[src/rtl/piso_serializer_if.sv]
// Load/serial handshake bundle for piso_serializer. The producer/consumer side
// takes the master modport and the serializer takes the slave modport.
interface piso_if #(
  parameter int WIDTH = 8
);
  logic [WIDTH-1:0] P_in;
  logic             load_valid;
  logic             load_ready;
  logic             shift_en;
  logic             S_out;
  logic             s_valid;
  logic             s_last;
  logic             busy;

  modport master (
    output P_in, load_valid, shift_en,
    input  load_ready, S_out, s_valid, s_last, busy
  );

  modport slave (
    input  P_in, load_valid, shift_en,
    output load_ready, S_out, s_valid, s_last, busy
  );
endinterface

[src/rtl/piso_serializer.sv]
// Parallel-in/serial-out serializer with a valid/ready load and framed serial output.
// Define PISO_PARITY_EN to append one even-parity bit to every frame.
//
//   state  | meaning
//   IDLE   | no frame in progress, ready for a word
//   SHIFT  | emitting data bits, one per shift_en
//   PARITY | emitting the trailing parity bit (PISO_PARITY_EN only)
module piso_serializer #(
  parameter int WIDTH     = 8,
  parameter bit MSB_FIRST = 1'b1
) (
  input logic   clk,
  input logic   rst,
  piso_if.slave bus
);
  localparam int CW = $clog2(WIDTH);

`ifdef PISO_PARITY_EN
  typedef enum logic [1:0] {IDLE = 2'd0, SHIFT = 2'd1, PARITY = 2'd2} state_t;
`else
  typedef enum logic [1:0] {IDLE = 2'd0, SHIFT = 2'd1} state_t;
`endif

  state_t           state_q;
  logic [WIDTH-1:0] sreg_q;
  logic [WIDTH-1:0] sreg_d;
  logic [CW-1:0]    cnt_q;
  logic             head;
  logic             s_last;
  logic             load_ready;
  logic             accept;
`ifdef PISO_PARITY_EN
  logic             par_q;
`endif

  assign sreg_d = MSB_FIRST ? {sreg_q[WIDTH-2:0], 1'b0} : {1'b0, sreg_q[WIDTH-1:1]};
  assign head   = MSB_FIRST ? sreg_q[WIDTH-1] : sreg_q[0];

`ifdef PISO_PARITY_EN
  assign s_last    = (state_q == PARITY);
  assign bus.S_out = ((state_q == SHIFT) & head) | ((state_q == PARITY) & par_q);
`else
  assign s_last    = (state_q == SHIFT) && (cnt_q == '0);
  assign bus.S_out = (state_q == SHIFT) & head;
`endif

  // Ready during the last bit lets the next word follow with no gap.
  assign load_ready     = rst & ((state_q == IDLE) | (s_last & bus.shift_en));
  assign accept         = bus.load_valid & load_ready;
  assign bus.load_ready = load_ready;
  assign bus.s_valid    = (state_q != IDLE);
  assign bus.busy       = (state_q != IDLE);
  assign bus.s_last     = s_last;

  always_ff @(posedge clk or negedge rst) begin
    if (!rst) begin
      state_q <= IDLE;
      sreg_q  <= '0;
      cnt_q   <= '0;
`ifdef PISO_PARITY_EN
      par_q   <= 1'b0;
`endif
    end else if (accept) begin
      state_q <= SHIFT;
      sreg_q  <= bus.P_in;
      cnt_q   <= CW'(WIDTH - 1);
`ifdef PISO_PARITY_EN
      par_q   <= ^bus.P_in;
`endif
    end else begin
      case (state_q)
        SHIFT: begin
          if (bus.shift_en) begin
            sreg_q <= sreg_d;
            if (cnt_q == '0) begin
`ifdef PISO_PARITY_EN
              state_q <= PARITY;
`else
              state_q <= IDLE;
`endif
            end else begin
              cnt_q <= cnt_q - CW'(1);
            end
          end
        end
`ifdef PISO_PARITY_EN
        PARITY: begin
          if (bus.shift_en) state_q <= IDLE;
        end
`endif
        default: ;
      endcase
    end
  end
endmodule

[src/flat_wrapper.sv]
// flat-port wrapper written by rule: the top's interface ports become plain ports
module piso_serializer_flat 
#(
  parameter int WIDTH     = 8,
  parameter bit MSB_FIRST = 1'b1
)
  (clk, rst, bus_P_in, bus_load_valid, bus_shift_en, bus_load_ready, bus_S_out, bus_s_valid, bus_s_last, bus_busy);
  piso_if #(.WIDTH(WIDTH)) bus_i ();
  input logic clk;
  input logic rst;
  input wire logic [$bits(bus_i.P_in)-1:0] bus_P_in;
  input wire logic [$bits(bus_i.load_valid)-1:0] bus_load_valid;
  input wire logic [$bits(bus_i.shift_en)-1:0] bus_shift_en;
  output wire logic [$bits(bus_i.load_ready)-1:0] bus_load_ready;
  output wire logic [$bits(bus_i.S_out)-1:0] bus_S_out;
  output wire logic [$bits(bus_i.s_valid)-1:0] bus_s_valid;
  output wire logic [$bits(bus_i.s_last)-1:0] bus_s_last;
  output wire logic [$bits(bus_i.busy)-1:0] bus_busy;
  assign bus_i.P_in = bus_P_in;
  assign bus_i.load_valid = bus_load_valid;
  assign bus_i.shift_en = bus_shift_en;
  assign bus_load_ready = bus_i.load_ready;
  assign bus_S_out = bus_i.S_out;
  assign bus_s_valid = bus_i.s_valid;
  assign bus_s_last = bus_i.s_last;
  assign bus_busy = bus_i.busy;
  piso_serializer #(.WIDTH(WIDTH), .MSB_FIRST(MSB_FIRST)) u_core (.clk(clk), .rst(rst), .bus(bus_i));
endmodule
[config.mk]
export PLATFORM = asap7
export DESIGN_NAME = piso_serializer_flat
export DESIGN_NICKNAME = d
export VERILOG_FILES = /design/src/rtl/piso_serializer_if.sv /design/src/rtl/piso_serializer.sv /design/src/flat_wrapper.sv
export SDC_FILE = /design/constraint.sdc
export NUM_CORES = 1
export LEC_CHECK = 0
export ABC_AREA = 1
export BUFFER_PORTS_ARGS = -buffer_cell BUFx2_ASAP7_75t_R
export CORE_MARGIN = 1.5
export CORE_UTILIZATION = 45
export CORNER = TC
export CTS_CLUSTER_DIAMETER = 40
export DETAILED_ROUTE_END_ITERATION = 16
export HOLD_SLACK_MARGIN = 12.0
export PLACE_DENSITY = 0.72
export SLEW_MARGIN = 20
export SYNTH_ARGS = -nofsm -noshare
export SYNTH_HDL_FRONTEND = slang
export SYNTH_SLANG_ARGS = --single-unit
[constraint.sdc]
# times in ps, capacitances in fF
create_clock -name clk -period 233 [get_ports clk]
set_input_delay 23.3 -clock clk [delete_from_list [all_inputs] [get_ports clk]]
set_output_delay 23.3 -clock clk [all_outputs]
set_load 5 [all_outputs]
==> flow_metrics.env, run 1 <==
export IMPL_status="finished with violations"
export IMPL_violations="setup timing"
export IMPL_finish_net_count=147
export IMPL_core_region_area_sq_um=24.9
export IMPL_final_cell_area_sq_um=16.6
export IMPL_p_int_uw=224
export IMPL_synth_avg_cell_area_sq_um=0.144
export IMPL_path_class="reg2out"
export IMPL_rr_worst_depth=6
export IMPL_relSlewSlack=0.827
export IMPL_synth_cell_types=19
export IMPL_wl_um=210
export IMPL_setup_viol=1
export IMPL_r2r_start="u_core.cnt_q[0]"
export IMPL_cap_violations=0
export IMPL_vias=869
export IMPL_p_switching_uw=169
export IMPL_die_w_um=8.19
export IMPL_insertion_delay_ps=41
export IMPL_min_path_type="in2reg"
export IMPL_preCtsSetupSlack_ps=2.79
export IMPL_post_route_period_util=1.01
export IMPL_syn_instance_count=84
export IMPL_worstPathRequired_ps=210
export IMPL_slowest_stage="DFFASRHQNx1"
export IMPL_drtPass1Iterations=1
export IMPL_gp_congestion=0.483
export IMPL_overflow=0
export IMPL_antennaDiodeCount=0
export IMPL_cp_startpoint="u_core.cnt_q[0]"
export IMPL_ir_drop_v=0.00920
export IMPL_crit_fanout=3
export IMPL_place_port_buffers=16
export IMPL_vias_per_cell=5.14
export IMPL_ff2ff_setup_slack_ps=5
export IMPL_wl_per_cell_um=1.24
export IMPL_path_clk_slew_ps=22
export IMPL_setup_slack_ps=-3.11
export IMPL_seq_power_share=0.312
export IMPL_switching_share=0.430
export IMPL_p_leak_nw=12.2
export IMPL_start_kind="register"
export IMPL_r2r_end="u_core.cnt_q[0]"
export IMPL_hold_depth=4
export IMPL_p_clk_frac=0.084
export IMPL_clock_sinks=12
export IMPL_die_h_um=8.19
export IMPL_fin_crit_ps=236
export IMPL_tightest_slew_ps=55.4
export IMPL_initial_utilization=0.487
export IMPL_cts_buffers=3
export IMPL_power_density_nw_per_um2=23600
export IMPL_rsz0062_at_grt="yes"
export IMPL_layout_common_cells="27 x BUFx2, 12 x DFFASRHQNx1, 12 x TIEHIx1"
export IMPL_grt_max_degree=13
export IMPL_crit_arrival_ps=213
export IMPL_grt_pass1_vias=833
export IMPL_slew_violations=0
export IMPL_drive_gt1_frac=0.444
export IMPL_initialDrtViolationCount=0
export IMPL_hold_viol=0
export IMPL_power_uw=393
export IMPL_grt_pass1_wl_um=349
export IMPL_cts_buffer_depth=2
export IMPL_cts_tree="done"
export IMPL_ys_ff_latch=12
export IMPL_final_common_cell="BUFx2"
export IMPL_ys_seq_area_frac=0.375
export IMPL_max_stage_delay_ps=75
export IMPL_area_growth_syn_to_layout_pct=36.9
export IMPL_critPathCapture="bus_load_ready"
export IMPL_postRouteAntennaNets=0
export IMPL_cts_root_buf="BUFx2"
export IMPL_pin_count=17
export IMPL_dp_hpwl_um=162
export IMPL_drc=0
export IMPL_clock_skew_ps=2.50
export IMPL_yosysWarningCount=1
export IMPL_comb_power_share=0.604
export IMPL_htreeDepth=1
export IMPL_num_rows=18
export IMPL_cp_end_kind="primary output"
export IMPL_syn_cell_area_sq_um=12.1
export IMPL_dpl_cell_area_sq_um=15.4
export IMPL_grt_usage=0.0405
export IMPL_crit_chain="NAND3x2, OAI21x1, AND2x2, BUFx6f"
export IMPL_dieArea_sq_um=67.1
export IMPL_fmax_ghz=4.24
==> how the worst min path moves through the flow <==
stage	from	to	slack, ps
finish	bus_P_in[0]	u_core.sreg_q[0]	18
global route	bus_P_in[5]	u_core.sreg_q[5]	16
CTS	bus_P_in[0]	u_core.sreg_q[0]	18
detailed placement	rst	u_core.cnt_q[0]	33
global placement	rst	u_core.cnt_q[1]	33
floorplan	rst	u_core.cnt_q[0]	2
==> cell usage after synthesis, drive strengths merged <==
cell type | count | area, sq um
OAI21 | 9 | 1.05
DFFASRHQN | 12 | 4.55
NAND3 | 9 | 1.71
BUF | 3 | 0.598
TIEHI | 1 | 0.0437
OR3 | 4 | 0.350
INV | 14 | 0.744
AND3 | 1 | 0.0875
NOR2 | 13 | 1.20
AO21 | 1 | 0.0875
AND2 | 8 | 0.933
NAND2 | 9 | 0.787
==> state kept, by name, indices dropped and copies added, names as in the netlist <==
name / count
u_core.sreg_q: 8
u_core.cnt_q: 3
u_core.state_q: 1
==> routing by layer <==
metal / global-route usage / share of wire / wire (um)
M5: 0.0185 / 0.048 / 10
M2: 0.0786 / 0.37 / 78
M3: 0.0852 / 0.51 / 108
M6: 0 / 0 / 0
M7: 0 / 0 / 0
M4: 0.0151 / 0.062 / 13
==> per-stage QoR <==
step,cells,utilization,setup TNS [ps],hold WS [ps]
2_1_floorplan,95,-,-81.9,2.14
3_3_place_gp,154,0.618,0,32.8
3_5_place_dp,154,0.618,0,33.1
4_1_cts,169,0.665,-3.53,17.7
5_1_grt,169,0.666,-10.4,15.7
6_report,169,0.666,-3.11,18.2
==> power by group through the flow <==
stage	registers, mW	clock network (mW)	logic [mW]
final	0.123	0.0329	0.237
after global routing	0.124	0.0366	0.246
after CTS	0.123	0.0338	0.237
after detailed placement	0.125	0	0.224
after global placement	0.124	0	0.222
after floorplan	0.129	0	0.171
==> cells by family after synthesis <==
family,count (synthesis),synth area share
AND/OR/NAND/NOR,44,0.417
buffers and inverters,17,0.111
flip-flops,12,0.375
AO/OA/AOI/OAI,10,0.0938
other,1,0.00361
==> area by class of cell <==
cell class / count / area, sq um
multi-input cells: 54 / 6.37
fillers: 140 / 8.33
flip-flops and latches: 12 / 4.55
tie cells: 12 / 0.525
inverters: 14 / 0.744
well taps: 36 / 1.05
repair buffers: 38 / 3.15
clock buffers: 3 / 0.219
==> critical path: cells and delay by family (launching register included) <==
kind                   cells  cell delay [ps]
AOI/OAI and AO/OA          1               22
buffers and inverters      1               19
DFF                        1               75
and+or+nand+nor            2               56
==> timing repair <==
item                                    CTS  global route
endpoints found under the setup margin    1             2
setup buffers                             2             0
pin swaps                                 2             0
endpoints found under the hold margin    20             0
resized for setup                         3             1
gates cloned                              0             0
hold buffers                             10             0
No activity file was read; power rests on OpenSTA's default activity.
==> inputs of run 2 (changes only) <==
--- a/config.mk
+++ b/config.mk
@@ -12,8 +12,9 @@
 export CORNER = TC
 export CTS_CLUSTER_DIAMETER = 40
 export DETAILED_ROUTE_END_ITERATION = 16
+export GPL_TIMING_DRIVEN = 0
 export HOLD_SLACK_MARGIN = 12.0
-export PLACE_DENSITY = 0.72
+export PLACE_DENSITY_LB_ADDON = 0.2
 export SLEW_MARGIN = 20
 export SYNTH_ARGS = -nofsm -noshare
 export SYNTH_HDL_FRONTEND = slang
==> run 2 against run 1 <==
  * The flow still finishes with violations (setup timing)
  * Count of clock-buffer cells in the layout rose by 1
  * Clock skew up 0.056 ps
  * Wire length down 2.9%
  * First-iteration DRC count rose by 33
  * Register-to-register slack worse by 8 ps
  * Via count shrank 2.0%
  * Die area unchanged
  * Critical endpoint unchanged
  * Highest routed layer unchanged
==> flow_metrics.env, run 2 (same netlist as run 1, synthesis figures left out) <==
export IMPL_status="finished with violations"
export IMPL_violations="setup timing"
export IMPL_setup_slack_ps=-6.41
export IMPL_vias_per_cell=4.92
export IMPL_initial_utilization=0.487
export IMPL_post_route_period_util=1.03
export IMPL_die_w_um=8.19
export IMPL_comb_power_share=0.599
export IMPL_area_growth_syn_to_layout_pct=43.3
export IMPL_layout_common_cells="29 x BUFx2, 12 x DFFASRHQNx1, 12 x TIEHIx1"
export IMPL_drive_gt1_frac=0.467
export IMPL_cp_end_kind="primary output"
export IMPL_ir_drop_v=0.00858
export IMPL_overflow=0
export IMPL_grt_pass1_vias=848
export IMPL_clock_skew_ps=2.55
export IMPL_grt_pass1_wl_um=353
export IMPL_regArea_sq_um=4.55
export IMPL_pin_count=17
export IMPL_wl_um=204
export IMPL_tightest_slew_ps=54.3
export IMPL_final_common_cell="BUFx2"
export IMPL_place_inst=147
export IMPL_multi_input_area_sq_um=6.43
export IMPL_grt_usage=0.0397
export IMPL_wl_per_cell_um=1.18
export IMPL_postRouteAntennaNets=0
export IMPL_crit_fanout=3
export IMPL_timing_hold_ws_ps=17.0
export IMPL_clock_sinks=12
export IMPL_rsz0062_at_grt="yes"
export IMPL_dieArea_sq_um=67.1
export IMPL_cts_root_buf="BUFx2"
export IMPL_antennaDiodeCount=0
export IMPL_cap_violations=0
export IMPL_fmax_ghz=4.18
export IMPL_fin_crit_ps=239
export IMPL_gp_congestion=0.467
export IMPL_switching_share=0.407
export IMPL_cts_buffers=3
export IMPL_hp_start="bus_P_in[0]"
export IMPL_htreeDepth=1
export IMPL_insertion_delay_ps=41
export IMPL_ff2ff_setup_slack_ps=-4
export IMPL_cts_tree="done"
export IMPL_dp_hpwl_um=146
export IMPL_seq_power_share=0.286
export IMPL_p_switching_uw=171
export IMPL_n_fill_cell=140
export IMPL_core_region_area_sq_um=24.9
export IMPL_hold_depth=4
export IMPL_drc=0
export IMPL_p_leak_nw=13.6
export IMPL_finish_net_count=150
export IMPL_place_port_buffers=16
export IMPL_path_class="reg2out"
export IMPL_max_flop_register="u_core.sreg_q"
export IMPL_critPathCapture="bus_load_ready"
export IMPL_r2r_end="u_core.sreg_q[3]"
export IMPL_die_h_um=8.19
export IMPL_preCtsSetupSlack_ps=-15.4
export IMPL_crit_arrival_ps=216
export IMPL_min_path_type="in2reg"
export IMPL_rr_worst_depth=6
export IMPL_initialDrtViolationCount=33
export IMPL_top_regs="u_core.sreg_q x8, u_core.cnt_q x3, u_core.state_q x1"
export IMPL_slew_violations=0
export IMPL_p_int_uw=250
export IMPL_cp_startpoint="u_core.cnt_q[0]"
export IMPL_relSlewSlack=0.830
export IMPL_num_rows=18
export IMPL_fin_cells=173
export IMPL_grt_max_degree=13
export IMPL_setup_viol=8
export IMPL_power_uw=421
export IMPL_vias=852
export IMPL_largest_reg_flops=8
export IMPL_power_density_nw_per_um2=24200
export IMPL_hold_viol=0
export IMPL_start_kind="register"
export IMPL_cts_buffer_depth=2
export IMPL_worstPathRequired_ps=210
export IMPL_drtPass1Iterations=2
export IMPL_p_clk_frac=0.114
export IMPL_path_clk_slew_ps=23
export IMPL_r2r_start="u_core.cnt_q[0]"
[run 2: per-layer routing]
layer	wire length, um	share of wire	track usage
M2	74	0.36	0.0846
M3	98	0.48	0.0769
M4	17	0.083	0.0157
M5	13	0.064	0.0172
M6	0	0	0
M7	0	0	0
[run 2: layout make-up]
cell class,instances,area share
Tap cell,36,0.0604
Sequential cell,12,0.262
Timing Repair Buffer,38,0.177
Buffer,3,0.0344
Tie cell,12,0.0302
Clock buffer,4,0.0227
Inverter,14,0.0436
Multi-Input combinational cell,54,0.370
[run 2: stage by stage]
stage          utilization  area (sq um)  setup TNS, ps
5_1_grt              0.697          17.4          -72.2
3_3_place_gp         0.602          15.0           -105
6_report             0.697          17.4          -23.8
2_1_floorplan            -          12.8          -81.9
4_1_cts              0.680          16.9          -37.6
3_5_place_dp         0.602          15.0           -125
[run 2: how the worst min path moves through the flow]
stage	end	slack, ps
3_3_place_gp	u_core.state_q[0]	33
2_1_floorplan	u_core.cnt_q[0]	2
5_1_grt	u_core.sreg_q[6]	16
4_1_cts	u_core.sreg_q[0]	16
6_report	u_core.sreg_q[0]	17
3_5_place_dp	u_core.state_q[0]	33
[run 2: what timing repair did]
item / 4_1_cts / 5_1_grt
gates resized for setup: 5 / 0
pin swaps: 3 / 3
setup endpoints to repair: 11 / 11
setup buffers: 7 / 5
hold endpoints to repair: 20 / 0
hold buffers: 10 / 0
[run 2: worst max-delay path: stages, from the launching register on]
cell         delay, ps
DFFASRHQNx1         76
NAND3x2             29
OAI21x1             22
AND2x2              27
BUFx6f              19
[run 2: power by group through the flow]
| stage | sequential, mW | combinational (mW) | clock, mW |
|---|---|---|---|
| 3_3_place_gp | 0.131 | 0.196 | 0 |
| 4_1_cts | 0.120 | 0.241 | 0.0490 |
| 2_1_floorplan | 0.129 | 0.171 | 0 |
| 5_1_grt | 0.122 | 0.265 | 0.0518 |
| 3_5_place_dp | 0.132 | 0.198 | 0 |
| 6_report | 0.121 | 0.252 | 0.0482 |
==> inputs of run 3 (changes only) <==
--- a/config.mk
+++ b/config.mk
@@ -14,6 +14,7 @@
 export DETAILED_ROUTE_END_ITERATION = 16
 export GPL_TIMING_DRIVEN = 0
 export HOLD_SLACK_MARGIN = 12.0
+export MAX_ROUTING_LAYER = M5
 export PLACE_DENSITY_LB_ADDON = 0.2
 export SLEW_MARGIN = 20
 export SYNTH_ARGS = -nofsm -noshare
==> run 3 against run 2 <==
  * The flow still finishes with violations (setup timing)
  * Design area did not move
  * Sequential share of layout area did not move
  * Critical endpoint unchanged
  * Clock skew barely moved
  * Die area did not move
  * Combinational power barely moved
  * Via count rose by 1.1%
  * Critical path depth did not move
  * Sequential power barely moved
  * Global-route usage rose by 1.2 points
  * Non-clock buffer count did not move
  * Count of clock-buffer cells in the layout did not move
  * Worst setup slack got worse by 0.098 ps
==> flow_metrics.env, run 3 (same netlist as run 1, synthesis figures left out) <==
export IMPL_status="finished with violations"
export IMPL_violations="setup timing"
export IMPL_worstPathBufferInverterCount=1
export IMPL_crit_cells=4
export IMPL_core_region_area_sq_um=24.9
export IMPL_pin_count=17
export IMPL_cts_buffer_depth=2
export IMPL_critPathCapture="bus_load_ready"
export IMPL_cts_tree="done"
export IMPL_cts_buffers=3
export IMPL_path_class="reg2out"
export IMPL_min_path_type="in2reg"
export IMPL_area_growth_syn_to_layout_pct=43.3
export IMPL_drtPass1Iterations=2
export IMPL_layout_common_cells="29 x BUFx2, 12 x DFFASRHQNx1, 12 x TIEHIx1"
export IMPL_max_flop_register="u_core.sreg_q"
export IMPL_final_core_util=0.697
export IMPL_r2r_end="u_core.sreg_q[3]"
export IMPL_cp_startpoint="u_core.cnt_q[0]"
export IMPL_hold_depth=4
export IMPL_start_kind="register"
export IMPL_wl_per_cell_um=1.18
export IMPL_slew_violations=0
export IMPL_die_w_um=8.19
export IMPL_place_port_buffers=16
export IMPL_largest_reg_flops=8
export IMPL_postRouteAntennaNets=0
export IMPL_relSlewSlack=0.828
export IMPL_tightest_slew_ps=55.0
export IMPL_dieArea_sq_um=67.1
export IMPL_grt_usage=0.0517
export IMPL_fin_crit_ps=240
export IMPL_max_stage_delay_ps=76
export IMPL_initialDrtViolationCount=27
export IMPL_vias_per_cell=4.98
export IMPL_num_rows=18
export IMPL_vias=861
export IMPL_clock_skew_ps=2.56
export IMPL_setup_slack_ps=-6.50
export IMPL_cp_end_kind="primary output"
export IMPL_grt_max_degree=13
export IMPL_hold_viol=0
export IMPL_wl_um=205
export IMPL_crit_fanout=3
export IMPL_top_regs="u_core.sreg_q x8, u_core.cnt_q x3, u_core.state_q x1"
export IMPL_initial_utilization=0.487
export IMPL_worstPathRequired_ps=210
export IMPL_drc=0
export IMPL_insertion_delay_ps=41
export IMPL_path_clk_slew_ps=23
export IMPL_rr_worst_depth=6
export IMPL_ff2ff_setup_slack_ps=-4
export IMPL_overflow=0
export IMPL_post_route_period_util=1.03
export IMPL_dp_hpwl_um=146
export IMPL_grt_pass1_wl_um=352
export IMPL_antennaDiodeCount=0
export IMPL_gp_congestion=0.494
export IMPL_cap_violations=0
export IMPL_power_density_nw_per_um2=24200
export IMPL_crit_chain="NAND3x2, OAI21x1, AND2x2, BUFx6f"
export IMPL_p_leak_nw=13.6
export IMPL_htreeDepth=1
export IMPL_grt_pass1_vias=848
export IMPL_final_cell_area_sq_um=17.4
export IMPL_r2r_start="u_core.cnt_q[0]"
export IMPL_fmax_ghz=4.18
export IMPL_dpl_cell_area_sq_um=15.0
export IMPL_finish_net_count=150
export IMPL_crit_arrival_ps=216
export IMPL_ir_drop_v=0.00859
export IMPL_slowest_stage="DFFASRHQNx1"
export IMPL_fin_cells=173
export IMPL_setup_viol=8
export IMPL_cts_root_buf="BUFx2"
export IMPL_rsz0062_at_grt="yes"
export IMPL_final_common_cell="BUFx2"
export IMPL_place_inst=147
export IMPL_die_h_um=8.19
export IMPL_clock_sinks=12
export IMPL_drive_gt1_frac=0.467
export IMPL_cp_top_family="flip-flops"
==> run 3: cell counts in the layout (fill, tap and decap cells not counted) <==
No cell type changed its count.
==> run 3: area by class of cell <==
class | count | area (sq um)
Inverter | 14 | 0.758
Timing Repair Buffer | 38 | 3.08
Multi-Input combinational cell | 54 | 6.43
Tie cell | 12 | 0.525
Sequential cell | 12 | 4.55
Fill cell | 140 | 7.55
Buffer | 3 | 0.598
Tap cell | 36 | 1.05
Clock buffer | 4 | 0.394
==> run 3: repair_timing <==
action	in CTS	in global routing
resized for setup	5	0
setup buffers	7	5
hold buffers	10	0
endpoints found under the setup margin	11	11
pin swaps	3	3
endpoints found under the hold margin	20	0
==> run 3: worst min-delay path by stage <==
stage	startpoint	endpoint
4_1_cts	bus_P_in[0]	u_core.sreg_q[0]
3_5_place_dp	rst	u_core.state_q[0]
2_1_floorplan	rst	u_core.cnt_q[0]
6_report	bus_P_in[0]	u_core.sreg_q[0]
5_1_grt	bus_P_in[6]	u_core.sreg_q[6]
3_3_place_gp	rst	u_core.state_q[0]
==> run 3: metrics by stage <==
step | setup TNS, ps | hold slack [ps] | power, mW | worst slack [ps]
global placement | -106 | 32.9 | 0.328 | -13.7
global route | -72.1 | 15.6 | 0.439 | -12.6
finish | -23.9 | 16.9 | 0.421 | -6.50
CTS | -38.4 | 16.0 | 0.411 | -8.17
detailed placement | -125 | 33.2 | 0.330 | -15.5
floorplan | -81.9 | 2.14 | 0.301 | -11.4
==> run 3: power by group <==
part | internal (mW) | switching, mW
Sequential | 0.101 | 0.0191
Clock | 0.0275 | 0.0207
Combinational | 0.121 | 0.131
Total | 0.250 | 0.171
==> run 3: layer usage <==
| metal | up-vias | routed length [um] | global-route usage | share of wire |
|---|---|---|---|---|
| M6 | 0 | 0 | - | 0 |
| M5 | 0 | 13 | 0.0172 | 0.063 |
| M2 | 451 | 75 | 0.0852 | 0.37 |
| M1 | 349 | - | - | - |
| M3 | 47 | 100 | 0.0769 | 0.49 |
| M7 | - | 0 | - | 0 |
| M4 | 14 | 16 | 0.0151 | 0.078 |
==> run 3: tightest hold or removal path: cells and delay by family <==
| family | cells | cell delay [ps] |
|---|---|---|
| buffers and inverters | 2 | 32 |
| and+or+nand+nor | 1 | 12 |
| AOI/OAI and AO/OA | 1 | 7 |
